==> config.mk <==
export PLATFORM = asap7
export DESIGN_NAME = gate_response_misr
export DESIGN_NICKNAME = d
export VERILOG_FILES = /design/src/rtl/gate_test_pkg.sv /design/src/rtl/misr_core.sv /design/src/rtl/gate_response_misr.sv
export SDC_FILE = /design/constraint.sdc
export NUM_CORES = 1
export LEC_CHECK = 0
export BUFFER_PORTS_ARGS = -buffer_cell BUFx2_ASAP7_75t_R
export CAP_MARGIN = 10
export CORE_UTILIZATION = 46
export CORNER = BC
export CTS_BUF_LIST = BUFx16f_ASAP7_75t_R
export DETAILED_ROUTE_END_ITERATION = 8
export PLACE_DENSITY = 0.66
export SYNTH_ARGS = -nofsm -noshare
export SYNTH_HDL_FRONTEND = slang
export SYNTH_SLANG_ARGS = --single-unit
==> constraint.sdc <==
# times in ps, capacitances in fF
create_clock -name clk -period 520 [get_ports clk]
set_clock_uncertainty 15 [all_clocks]
set_input_delay 52 -clock clk [delete_from_list [all_inputs] [get_ports clk]]
set_output_delay 52 -clock clk [all_outputs]
set_load 1 [all_outputs]
==> src/rtl/gate_test_pkg.sv <==
// Shared types and helpers for the gate-model test path: response FSM states,
// gate model port widths and the MISR/LFSR shift step.
package gate_test_pkg;

  typedef enum logic [1:0] {
    IDLE    = 2'd0,
    CAPTURE = 2'd1,
    DONE    = 2'd2
  } state_e;

  localparam int GATE_OUT_W = 10;
  localparam int GATE_IN_W  = 13;

  // x^10 + x^3 + 1
  localparam logic [GATE_OUT_W-1:0] POLY_10 = 10'h009;

  // Galois-form shift with feedback, then XOR of the parallel input.
  // With din == 0 this is the plain LFSR step used by the pattern generator.
  function automatic logic [GATE_OUT_W-1:0] misr_step(
    input logic [GATE_OUT_W-1:0] sig,
    input logic [GATE_OUT_W-1:0] poly,
    input logic [GATE_OUT_W-1:0] din
  );
    logic [GATE_OUT_W-1:0] fb;
    fb = sig[GATE_OUT_W-1] ? poly : '0;
    return ({sig[GATE_OUT_W-2:0], 1'b0} ^ fb) ^ din;
  endfunction

endpackage

==> src/rtl/misr_core.sv <==
// W-bit multiple-input signature register: reseeds on load_seed, folds in one
// response word per shift_en.
module misr_core
  import gate_test_pkg::*;
#(
  parameter int             W    = GATE_OUT_W,
  parameter logic [W-1:0]   POLY = POLY_10,
  parameter logic [W-1:0]   SEED = '0
) (
  input  logic         clk,
  input  logic         rst_n,
  input  logic         load_seed,
  input  logic         shift_en,
  input  logic [W-1:0] resp,
  output logic [W-1:0] sig
);

  logic [W-1:0] r_sig;
  logic [W-1:0] w_next;

  generate
    if (W == GATE_OUT_W) begin : g_pkg_step
      assign w_next = misr_step(r_sig, POLY, resp);
    end else begin : g_generic_step
      assign w_next = ({r_sig[W-2:0], 1'b0} ^ (r_sig[W-1] ? POLY : '0)) ^ resp;
    end
  endgenerate

  always_ff @(posedge clk) begin
    if (!rst_n) begin
      r_sig <= SEED;
    end else if (load_seed) begin
      r_sig <= SEED;
    end else if (shift_en) begin
      r_sig <= w_next;
    end
  end

  assign sig = r_sig;

endmodule

==> src/rtl/gate_response_misr.sv <==
// Response compactor for the gate models: folds a programmed number of
// 10-bit responses into a MISR, then freezes and compares against golden.
module gate_response_misr
  import gate_test_pkg::*;
#(
  parameter int           W    = GATE_OUT_W,
  parameter logic [W-1:0] POLY = POLY_10,
  parameter logic [W-1:0] SEED = '0,
  parameter int           CW   = 16
) (
  input  logic          clk,
  input  logic          rst_n,
  input  logic          start,
  input  logic [CW-1:0] n_patterns,
  input  logic [W-1:0]  resp,
  input  logic          resp_valid,
  input  logic [W-1:0]  golden,
  output logic          busy,
  output logic          done,
  output logic          pass,
  output logic [W-1:0]  signature,
  output logic [CW-1:0] count
);

  state_e        r_state;
  logic [CW-1:0] r_target;
  logic [CW-1:0] r_count;
  logic          r_busy;
  logic          r_done;

  logic          w_accept_start;
  logic          w_shift;
  logic [CW-1:0] w_count_inc;
  logic [W-1:0]  w_sig;

  // start is honoured only outside CAPTURE; samples only inside it
  assign w_accept_start = start && (r_state != CAPTURE);
  assign w_shift        = resp_valid && (r_state == CAPTURE);
  assign w_count_inc    = r_count + 1'b1;

  misr_core #(
    .W    (W),
    .POLY (POLY),
    .SEED (SEED)
  ) u_misr (
    .clk       (clk),
    .rst_n     (rst_n),
    .load_seed (w_accept_start),
    .shift_en  (w_shift),
    .resp      (resp),
    .sig       (w_sig)
  );

  always_ff @(posedge clk) begin
    if (!rst_n) begin
      r_state  <= IDLE;
      r_target <= '0;
      r_count  <= '0;
      r_busy   <= 1'b0;
      r_done   <= 1'b0;
    end else begin
      case (r_state)
        IDLE, DONE: begin
          if (start) begin
            r_target <= n_patterns;
            r_count  <= '0;
            if (n_patterns == '0) begin
              r_state <= DONE;
              r_busy  <= 1'b0;
              r_done  <= 1'b1;
            end else begin
              r_state <= CAPTURE;
              r_busy  <= 1'b1;
              r_done  <= 1'b0;
            end
          end
        end
        CAPTURE: begin
          if (resp_valid) begin
            r_count <= w_count_inc;
            if (w_count_inc == r_target) begin
              r_state <= DONE;
              r_busy  <= 1'b0;
              r_done  <= 1'b1;
            end
          end
        end
        default: begin
          r_state <= IDLE;
          r_busy  <= 1'b0;
          r_done  <= 1'b0;
        end
      endcase
    end
  end

  assign busy      = r_busy;
  assign done      = r_done;
  assign signature = w_sig;
  assign count     = r_count;
  assign pass      = r_done && (w_sig == golden);

endmodule
======== After elaboration in Yosys (flattened, before gate mapping) ========
Cells that the tools add are included.
storage, ports and cells
  bits of input ports ..................... 40
  bits in registers ....................... 46
  output and inout bits ................... 29
cells by class
  reductions and logical operators ........ 11
  multiplexer cells ....................... 19
  $add $sub $neg .......................... 1
  equality and inequality tests ........... 8
  bitwise gates (word level) .............. 3
operators by type and width
  cell                                           number
  2-to-1 mux 16 bit                              2
  case mux 16 bit (2 select lines)               1
  bitwise XOR 10 bit                             2
  adder 16 x 1 -> 16 bit, second input constant  1
  == test 16 bit                                 1
  zero test 16 bit                               1
  == test 10 bit                                 1
  2-to-1 mux 1 bit                               8
  2-to-1 mux 2 bit                               4
  AND reduction 3 bit                            2
  2-to-1 mux 4 bit                               1
  != test 2 x 1 -> 1 bit, second input constant  2
  != test 2 bit, second input constant           2
  case mux 1 bit (2 select lines)                2
  case mux 2 bit (2 select lines)                1
  OR reduction 2 bit                             2
  logical AND 1 bit                              3
  == test 2 x 1 -> 1 bit, second input constant  1
  == test 2 bit, second input constant           1
  zero test 2 bit                                1
  AND reduction 2 bit                            1
  nonzero test 2 bit                             1
  NOT 1 bit                                      1

======== Depth between registers and ports, before layout ========
Gate-level depths: netlist (run 1).
  depth in word-level cells ............... 5
  gate-level depth with buffers ........... 9
  gate-level depth less buffers ........... 7

======== By module ========
A second synthesis (run 1) with hierarchy kept.
unflattened totals
  cell total of the unflattened synthesis .. 329
  area, all modules ....................... 42.486 um^2
modules (own cells, without submodules)
  module              instances  cells an instance  area an instance (um^2)
  gate_response_misr  1          272                34.715
  misr_core           1          57                 7.771

======== Least setup slack after synthesis (run 1) ========
Ideal clock, no wire load.
  kind .................................... flip-flop to flip-flop
  from .................................... register r_count[1], in the netlist count[1]
  to ...................................... register r_done, in the netlist done
  setup time .............................. 15.3 ps
  required time ........................... 489.7 ps
  setup slack ............................. 237.3 ps
  clock period less this slack ............ 282.7 ps
  arrival time ............................ 252.4 ps
  stages on the path, launching flop included .. 9
  cell sequence ........................... DFFHQNx1 OR4x1 BUFx6f OR4x1 XNOR2x2 AND5x1 AND4x1 AND5x2 AO32x2
on the way
  word-level cells in the longest chain between the ends .. 4
ends and longest elaborated chain
  what                                     line                      RTL
  start: declaration                       gate_response_misr.sv:27  logic [CW-1:0] r_count;
  start signal: assignment                 gate_response_misr.sv:80  r_count <= w_count_inc;
  adder 16 x 1 -> 16 bit                   gate_response_misr.sv:39  assign w_count_inc = r_count + 1'b1;
  == test 16 bit                           gate_response_misr.sv:81  if (w_count_inc == r_target) begin
  != test 2 x 1 -> 1 bit (no source line)  -
  AND reduction 3 bit (no source line)     -
  end signal: assignment                   gate_response_misr.sv:60  r_done <= 1'b0;
  end signal: assignment                   gate_response_misr.sv:84  r_done <= 1'b1;
  end signal: assignment                   gate_response_misr.sv:91  r_done <= 1'b0;
  end: declaration                         gate_response_misr.sv:29  logic r_done;
No other way between the ends.
A chain may end at the register's enable or synchronous reset.

======== Final worst setup path (run 1) ========
  from .................................... register r_count[0], in the netlist count[0]
  to ...................................... register r_done, in the netlist done
The elaborated chain is that of the path after synthesis.

==> results of run 1 <==
## metal layers
layer / vias up / track usage (%) / share of wire (%) / wire length, um
M1: 1193 / - / - / -
M2: 1591 / 18.2 / 38 / 313
M3: 152 / 16.5 / 48 / 396
M4: 54 / 2.49 / 7.9 / 65
M5: 0 / 2.78 / 5.6 / 46
M6: 0 / 0 / 0 / 0
M7: - / 0 / 0 / 0
## worst register-to-register path, delay by kind of cell (launching register included)
| kind | cells | stage delay [ps] |
|---|---|---|
| AO/OA/AOI/OAI | 1 | 21 |
| XOR/XNOR | 1 | 24 |
| flip-flops | 1 | 58 |
| AND/OR/NAND/NOR | 5 | 186 |
## final timing paths
path              slack, ps  cells after the start     startpoint           to
setup / recovery        207                      7       count[0]         done
setup reg to reg        207                      7       count[0]         done
hold reg to reg          37                      2      count[15]    count[15]
hold / removal           25                      2  n_patterns[6]  r_target[6]
## area by class of cell
class | count | share of cell area, %
well taps | 68 | 4.17
repair buffers | 68 | 10.4
inverters | 37 | 3.41
clock inverters | 2 | 0.276
clock buffers | 6 | 4.05
multi-input cells | 216 | 50.7
flip-flops and latches | 44 | 27.0
## per-stage QoR
stage / setup slack [ps] / utilization (%) / hold slack [ps]
finish: 207 / 56.1 / 25.1
global route: 201 / 56.1 / 22.2
CTS: 209 / 56.1 / 25.4
detailed placement: 206 / 53.6 / 36.6
global placement: 209 / 53.6 / 36.1
floorplan: 237 / - / 34.2
## cell usage after synthesis, types with 3 or more instances
master	count
DFFHQNx1	44
INVx1	37
XNOR2x2	30
NAND2x1	27
OA211x2	27
NOR2x1	16
AND3x1	14
OA21x2	14
BUFx2	13
OR3x1	13
AO21x1	12
OR2x2	12
AOI21x1	8
OR4x1	6
XOR2x2	6
AND4x1	3
OR3x4	3
OR4x2	3
OR5x1	3
## kinds of logic (layout without fill, tap and decap cells)
family | after synthesis | after routing | synth area share (%)
DFF | 44 | 44 | 32.3
buffers and inverters | 52 | 113 | 7.19
AOI/OAI and AO/OA | 71 | 71 | 19.9
and+or+nand+nor | 109 | 109 | 26.1
xor gates and xnor gates | 36 | 36 | 14.5
## report_power, final
| part | leakage [nW] | total, mW | switching, mW | internal, mW |
|---|---|---|---|---|
| Clock | 2.04 | 0.160 | 0.0536 | 0.106 |
| Combinational | 22.4 | 0.0728 | 0.0295 | 0.0433 |
| Sequential | 7.18 | 0.146 | 0.00844 | 0.138 |
| Total | 31.6 | 0.379 | 0.0915 | 0.287 |
## registers in the layout, indices dropped and copies added (netlist names)
name / flops
count: 16
r_target: 16
u_misr.sig: 10
done: 1
r_state: 1
==> reports/results.ini, run 1 <==
[yosys]
yosys_warnings=1
ys_types=34
synth_area_um2=39.8
async_reset_ff_share_pct=0
syn_area_per_cell_um2=0.127
ys_ff_latch=44
synth_flop_cell=DFFHQNx1
synthTopCellsByArea=DFFHQNx1, XNOR2x2, OA211x2, NAND2x1, INVx1
synth_nets=352
ys_seq_area_share_pct=32.3
synth_top_area_cell=DFFHQNx1
synth_top_cell_area_share_pct=32.3
syn_inst=312

[layout]
instances_no_fill=441
multiInputGateArea_um2=24.1
drive_gt1_share_pct=48.3
diodes=0
mostFrequentLayoutCell=BUFx2
fillers=473
finalInstanceArea_um2=47.5
final_cell_mix=BUFx2, DFFHQNx1, INVx1
syn_to_final_growth_pct=19.5
area.sequential_um2=12.8
nets=412

[sta]
hold_viol=0
setup_viol=0
fin_crit_sh_pct=60.3
fin_setup_tns_ps=0
tightest_slew_ps=226
rsz0062_at_grt=no
drv_slew=0
timing.slew.headroom_pct=29.4
min_period_ps=313
fmax_mhz=3190

[grt]
grt_max_degree=36
grt_usage_pct=8.22
grt_pass1_wl_mm=1.34
globalRouteOverflowTotal=0
grt_pass1_vias=2963

[run]
drv_cap=0

[drt]
wire_per_inst_um=1.86
ant_nets=0
wl_um=821
via_per_inst=6.78
drcViolationCount=0
routed-via-count=2990
firstDrtPassIters=6
drtIter0Drc=79

[outcome]
outcome=finished clean

[setup_path]
crit_slowest_cell=OR4x1
critPathBufInv=0
critPathLaunchType=register
cp_max_fo=10
crit_required_ps=527
path_class=reg -> reg
end_kind=register
crit_chain=OR4x1 -> OR4x1 -> XNOR2x2 -> AND5x1 -> AND4x1 -> AND5x2 -> AO32x2
critPathMostFrequentCell=OR4x1
cpPeakStageDelay_ps=59
cp_top_family=simple AND/OR/NAND/NOR gates
crit_arrival_ps=320

[cts]
cts_root_buffer=BUFx16f
clock_latency_ps=32
cts_tree=done
clk_pin_slew_ps=12
clk_path_buf_depth=2
cts.htree.levels=2
cts_inserted_buffers=5
cts-resized-gates=0
cts_setup_buffers=0
clock-sinks=44
hold_buffers=0

[worst_hold_path]
hold_path_class=in -> reg

[floorplanning]
rows=34
pin_count=69
initial_core_util_pct=46.9
die_w_um=11.3
core_um2=84.8
die_h_um=11.3
dieArea_um2=128

[power_and_ir_drop]
leakagePower_nw=31.6
vdd_drop_max_mv=2.88
p_total_mw=0.379
powerDensity_nw_per_um2=7980

[placed_design]
place_hpwl_um=607
dp.cells=433
post_dp_cell_area_um2=45.5
gp_congestion=0.548
numPortBuffers=68

(Power assumes the default switching activity.)
==> inputs of run 2 (changes only) <==
--- a/config.mk
+++ b/config.mk
@@ -5,6 +5,7 @@
 export SDC_FILE = /design/constraint.sdc
 export NUM_CORES = 1
 export LEC_CHECK = 0
+export ABC_AREA = 1
 export BUFFER_PORTS_ARGS = -buffer_cell BUFx2_ASAP7_75t_R
 export CAP_MARGIN = 10
 export CORE_UTILIZATION = 46
==> constraint.sdc (replaced) <==
# times in ps, capacitances in fF
create_clock -name clk -period 320 [get_ports clk]
set_clock_uncertainty 15 [all_clocks]
set_input_delay 32 -clock clk [delete_from_list [all_inputs] [get_ports clk]]
set_output_delay 32 -clock clk [all_outputs]
set_load 1 [all_outputs]
==> reports/results.ini, run 2 <==
[outcome]
outcome=finished clean

[yosys]
syn_area_per_cell_um2=0.122  ; -4.3%
synth_most_common_cell=INVx1
yosys_warnings=1  ; unchanged
synth_flop_cell=DFFHQNx1
synthTopCellsByArea=DFFHQNx1, OA21x2, NOR2x1, XOR2x2, NAND2x1
synth_area_um2=45.3  ; +14%
synth_commonest_cells=INVx1, OA21x2, DFFHQNx1, NOR2x1, NAND2x1
synth_top_area_cell=DFFHQNx1
ys_ff_latch=44  ; unchanged
async_reset_ff_share_pct=0  ; unchanged
synth_top_cell_area_share_pct=28.4  ; -3.9 points
syn_inst=371  ; +19%
synth_nets=411  ; +17%
ys_seq_area_share_pct=28.4  ; -3.9 points
ys_types=30  ; -12%

[drt]
via_per_inst=6.35  ; -6.3%
firstDrtPassIters=3  ; -3
wl_um=903  ; +10%
ant_nets=0  ; unchanged
wire_per_inst_um=1.75  ; -6.2%
routed-via-count=3283  ; +9.8%
drtIter0Drc=42  ; -47%
drcViolationCount=0  ; unchanged

[layout]
diodes=0  ; unchanged
drive_gt1_share_pct=44.5  ; -3.8 points
instances_no_fill=517  ; +17%
syn_to_final_growth_pct=19.0
mostFrequentLayoutCell=BUFx2
nets=484  ; +17%
final_cell_mix=BUFx2, INVx1, OA21x2

[floorplanning]
die_w_um=11.9  ; +5.5%
die_h_um=11.9  ; +5.5%
core_um2=96.1  ; +13%
dieArea_um2=142  ; +11%
initial_core_util_pct=47.1  ; +0.21 points
rows=36  ; +5.9%
pin_count=69  ; unchanged

[sta]
fin_setup_tns_ps=0  ; unchanged
timing.slew.headroom_pct=64.9  ; +36 points
hold_viol=0  ; unchanged
tightest_slew_ps=112  ; -114 ps
rsz0062_at_grt=no
worst_slack_ps=34.8  ; -172 ps
whs_ps=1.43  ; -23.7 ps
setup_viol=0  ; unchanged
fmax_mhz=3510  ; +9.9%
drv_slew=0  ; unchanged
min_period_ps=285  ; -28.3 ps
fin_crit_sh_pct=89.1  ; +29 points

[placed_design]
dp.cells=500  ; +15%
pre_cts_ws_ps=34.4  ; -172 ps
gp_congestion=0.568  ; +3.7%
numPortBuffers=68  ; unchanged
place_hpwl_um=707  ; +17%

[cts]
clock_latency_ps=33  ; about the same
cts_tree=done
hold_buffers=6  ; +6
cts-resized-gates=0  ; unchanged
clk_pin_slew_ps=10  ; -2 ps
clock-sinks=44  ; unchanged
cts.htree.levels=2  ; unchanged
cts_root_buffer=BUFx16f
cts_inserted_buffers=5  ; unchanged
cts_setup_buffers=0  ; unchanged
clk_path_buf_depth=2  ; unchanged

[grt]
grt_pass1_wl_mm=1.46  ; +8.6%
grt_pass1_vias=3231  ; +9.0%
grt_max_degree=35  ; -2.8%
grt_usage_pct=8.07  ; -0.15 points
globalRouteOverflowTotal=0  ; unchanged

[setup_path]
crit_required_ps=326  ; -201 ps
crit_start=count[0]
cp_max_fo=7  ; -3
crit_arrival_ps=291  ; -29 ps
critPathLaunchType=register
end_kind=register
r2r_start=count[0]
path_class=reg -> reg
rr_worst_depth=12  ; +5

[worst_hold_path]
holdCritStartpoint=n_patterns[5]
hold_path_class=in -> reg
min_path_cells=2  ; unchanged

[power_and_ir_drop]
leakagePower_nw=34.4  ; +8.9%
powerDensity_nw_per_um2=10900  ; +36%
vdd_drop_max_mv=6.04  ; +110%

[run]
drv_cap=0  ; unchanged

[run 2: cell count changes in the layout (fill, tap and decap cells not counted), moves of 13 or more]
cell	previous run	this run
OA211x2	27	4
XOR2x2	6	19
AND2x2	2	21
XNOR2x2	30	10
OAI21x1	2	19
NOR2x1	16	37
INVx1	37	57
OA21x2	14	50
[run 2: layout make-up]
class                           count  area [um^2]
Clock buffer                        5         1.60
Clock inverter                      3        0.219
Fill cell                         532         42.2
Inverter                           57         2.49
Multi-Input combinational cell    258         28.9
Sequential cell                    44         12.8
Tap cell                           72         2.10
Timing Repair Buffer               78         5.70
[run 2: cell families (layout without fill, tap and decap cells)]
kind of cell | count (synthesis) | in the layout | share of synthesized area (%)
AO/OA/AOI/OAI | 108 | 108 | 26.7
flip-flops | 44 | 44 | 28.4
AND/OR/NAND/NOR | 121 | 121 | 26.8
buffers and inverters | 69 | 143 | 7.80
XOR/XNOR | 29 | 29 | 10.3
[run 2: report_power, final]
| part | internal (mW) | switching (mW) |
|---|---|---|
| clock | 0.147 | 0.0883 |
| sequential | 0.222 | 0.0105 |
| combinational | 0.0626 | 0.0560 |
[run 2: worst paths after layout]
kind	slack, ps	end
max	35	r_state[0]
min	1	r_target[5]
max reg2reg	35	r_state[0]
min reg2reg	35	done
[run 2: stage by stage]
step	utilization [%]	area, um^2	power, mW
after floorplan	-	45.3	0.331
final	56.1	53.8	0.586
after global routing	56.1	53.8	0.601
after global placement	53.5	51.4	0.353
after CTS	55.8	53.6	0.589
after detailed placement	53.5	51.4	0.354
[run 2: worst max-delay path, stage by stage (launching register included)]
cell      delay, ps
DFFHQNx1         55
NOR2x2           28
NAND2x2          24
NOR2x2           25
NAND2x2          19
INVx1            17
NOR2x1           16
XOR2x2           23
NAND2x1          10
NOR2x1            9
NAND2x1          10
OAI21x1           8
AOI21x1           9
[run 2: metal layers]
layer | up-vias | GRT usage, % | routed length, um
M1 | 1363 | - | -
M2 | 1732 | 18.3 | 387
M3 | 141 | 15.7 | 416
M4 | 47 | 2.54 | 57
M5 | 0 | 2.88 | 43
M6 | 0 | 0 | 0
M7 | - | 0 | 0
==> inputs of run 3 (changes only) <==
--- a/config.mk
+++ b/config.mk
@@ -12,6 +12,7 @@
 export CORNER = BC
 export CTS_BUF_LIST = BUFx16f_ASAP7_75t_R
 export DETAILED_ROUTE_END_ITERATION = 8
+export MAX_ROUTING_LAYER = M5
 export PLACE_DENSITY = 0.66
 export SYNTH_ARGS = -nofsm -noshare
 export SYNTH_HDL_FRONTEND = slang
==> reports/results.ini, run 3 (synthesis gave the netlist of run 2 again) <==
[outcome]
outcome=finished clean

[setup_path]
r2r_slack_ps=34  ; about the same
crit_start=count[0]
crit_required_ps=326  ; about the same
cp_max_fo=7  ; unchanged
r2r_start=count[0]
end_kind=register
critPathLaunchType=register
rr_worst_depth=12  ; unchanged
reg2reg_to=r_state[0]
path_class=reg -> reg
worstSetupEndpoint=r_state[0]
crit_arrival_ps=292  ; about the same

[floorplanning]
die_h_um=11.9  ; unchanged
die_w_um=11.9  ; unchanged
rows=36  ; unchanged
core_um2=96.1  ; unchanged
dieArea_um2=142  ; unchanged
pin_count=69  ; unchanged
initial_core_util_pct=47.1  ; unchanged

[run]
drv_cap=0  ; unchanged

[grt]
m3_usage_pct=15.9  ; +0.24 points
grt_max_degree=35  ; unchanged
globalRouteOverflowTotal=0  ; unchanged
grt_pass1_wl_mm=1.46  ; +0.27%
grt_usage_pct=10.6  ; +2.5 points
gr-usage-m4_pct=2.63  ; +0.087 points
grt.busiest_layer=M2
grt_pass1_vias=3216  ; -0.46%
grt_util_m2_pct=18.3  ; about the same

[placed_design]
dp.cells=500  ; unchanged
numPortBuffers=68  ; unchanged
gp_congestion=0.598  ; +5.3%
place_hpwl_um=709  ; +0.31%

[power_and_ir_drop]
p_clk_share_pct=40.2  ; about the same
seqPwrFrac_pct=39.6  ; about the same
powerDensity_nw_per_um2=10900  ; +0.26%
combPwrFrac_pct=20.2  ; about the same
power_switching_share_pct=26.5  ; +0.11 points
vdd_drop_max_mv=7.12  ; +18%
p_int_mw=0.431  ; about the same
leakagePower_nw=34.3  ; -0.13%
switchingPower_mw=0.156  ; +0.55%

[layout]
diodes=0  ; unchanged
area.sequential_um2=12.8  ; unchanged
instances_no_fill=516  ; -0.19%
mostFrequentLayoutCell=BUFx2
final_cell_mix=BUFx2, INVx1, OA21x2
multiInputGateArea_um2=28.9  ; unchanged
nets=483  ; -0.21%
fillers=560  ; +5.3%
syn_to_final_growth_pct=18.8
drive_gt1_share_pct=44.4  ; -0.13 points

[cts]
cts.htree.levels=2  ; unchanged
clk_path_buf_depth=2  ; unchanged
cts_setup_buffers=0  ; unchanged
cts-resized-gates=0  ; unchanged
clock_latency_ps=33  ; about the same
cts_root_buffer=BUFx16f
cts_tree=done
clock-sinks=44  ; unchanged
clk_pin_slew_ps=9  ; about the same
cts_inserted_buffers=5  ; unchanged
hold_buffers=7  ; +1

[drt]
drtIter0Drc=46  ; +9.5%
drcViolationCount=0  ; unchanged
via_per_inst=6.34  ; about the same
firstDrtPassIters=2  ; -1
wl_um=906  ; +0.33%
wire_per_inst_um=1.76  ; +0.53%
routed-via-count=3274  ; -0.27%
ant_nets=0  ; unchanged

[sta]
tightest_slew_ps=111  ; -0.776 ps
drv_slew=0  ; unchanged
rsz0062_at_grt=no
timing.slew.headroom_pct=65.2  ; +0.24 points
fmax_mhz=3500  ; -0.32%
hold_viol=0  ; unchanged
fin_setup_tns_ps=0  ; unchanged
min_period_ps=286  ; +0.907 ps
fin_crit_sh_pct=89.4  ; +0.28 points
setup_viol=0  ; unchanged

[worst_hold_path]
hold_path_class=in -> reg

run 3: cell types whose count changed in the layout (fill, tap and decap cells not counted):
cell   previous run  this run
BUFx2            77        76
run 3: power by group through the flow:
stage	Clock (mW)	Sequential, mW	Combinational (mW)
after floorplan	0	0.236	0.0951
after global placement	0	0.238	0.116
after detailed placement	0	0.237	0.116
after CTS	0.238	0.233	0.119
after global routing	0.245	0.232	0.123
final	0.236	0.232	0.118
run 3: worst min path at each step:
stage | end | slack, ps | start | depth (start not counted)
after floorplan | r_state[0] | 19 | rst_n | 2
after global placement | done | 34 | done | 2
after detailed placement | done | 34 | done | 2
after CTS | r_target[2] | 0.4 | n_patterns[2] | 2
after global routing | r_target[2] | 0.2 | n_patterns[2] | 2
final | r_target[2] | 0.8 | n_patterns[2] | 2
run 3: critical path: stages, from the launching register on:
cell      delay [ps]
DFFHQNx1          55
NOR2x2            28
NAND2x2           24
NOR2x2            25
NAND2x2           19
INVx1             18
NOR2x1            16
XOR2x2            23
NAND2x1           10
NOR2x1             9
NAND2x1           10
OAI21x1            8
AOI21x1           10
run 3: final cells by class:
cell class	instances	share of cell area, %
Clock inverter	3	0.407
Tap cell	72	3.90
Sequential cell	44	23.9
Inverter	57	4.64
Multi-Input combinational cell	258	53.7
Clock buffer	5	2.98
Timing Repair Buffer	77	10.5
run 3: stage by stage:
step	total power, mW	utilization (%)	hold WS, ps	area [um^2]	setup slack [ps]
after floorplan	0.331	-	18.7	45.3	56.7
after global placement	0.353	53.5	34.2	51.4	38.5
after detailed placement	0.354	53.5	34.1	51.4	34.2
after CTS	0.589	55.9	0.382	53.7	36.1
after global routing	0.601	56.0	0.197	53.8	24.9
final	0.587	56.0	0.813	53.8	33.9
run 3: metal layers:
metal / routed length [um] / part of all wire, %
M7: 0 / 0
M6: 0 / 0
M5: 42 / 4.6
M4: 57 / 6.3
M3: 421 / 46
M2: 384 / 42
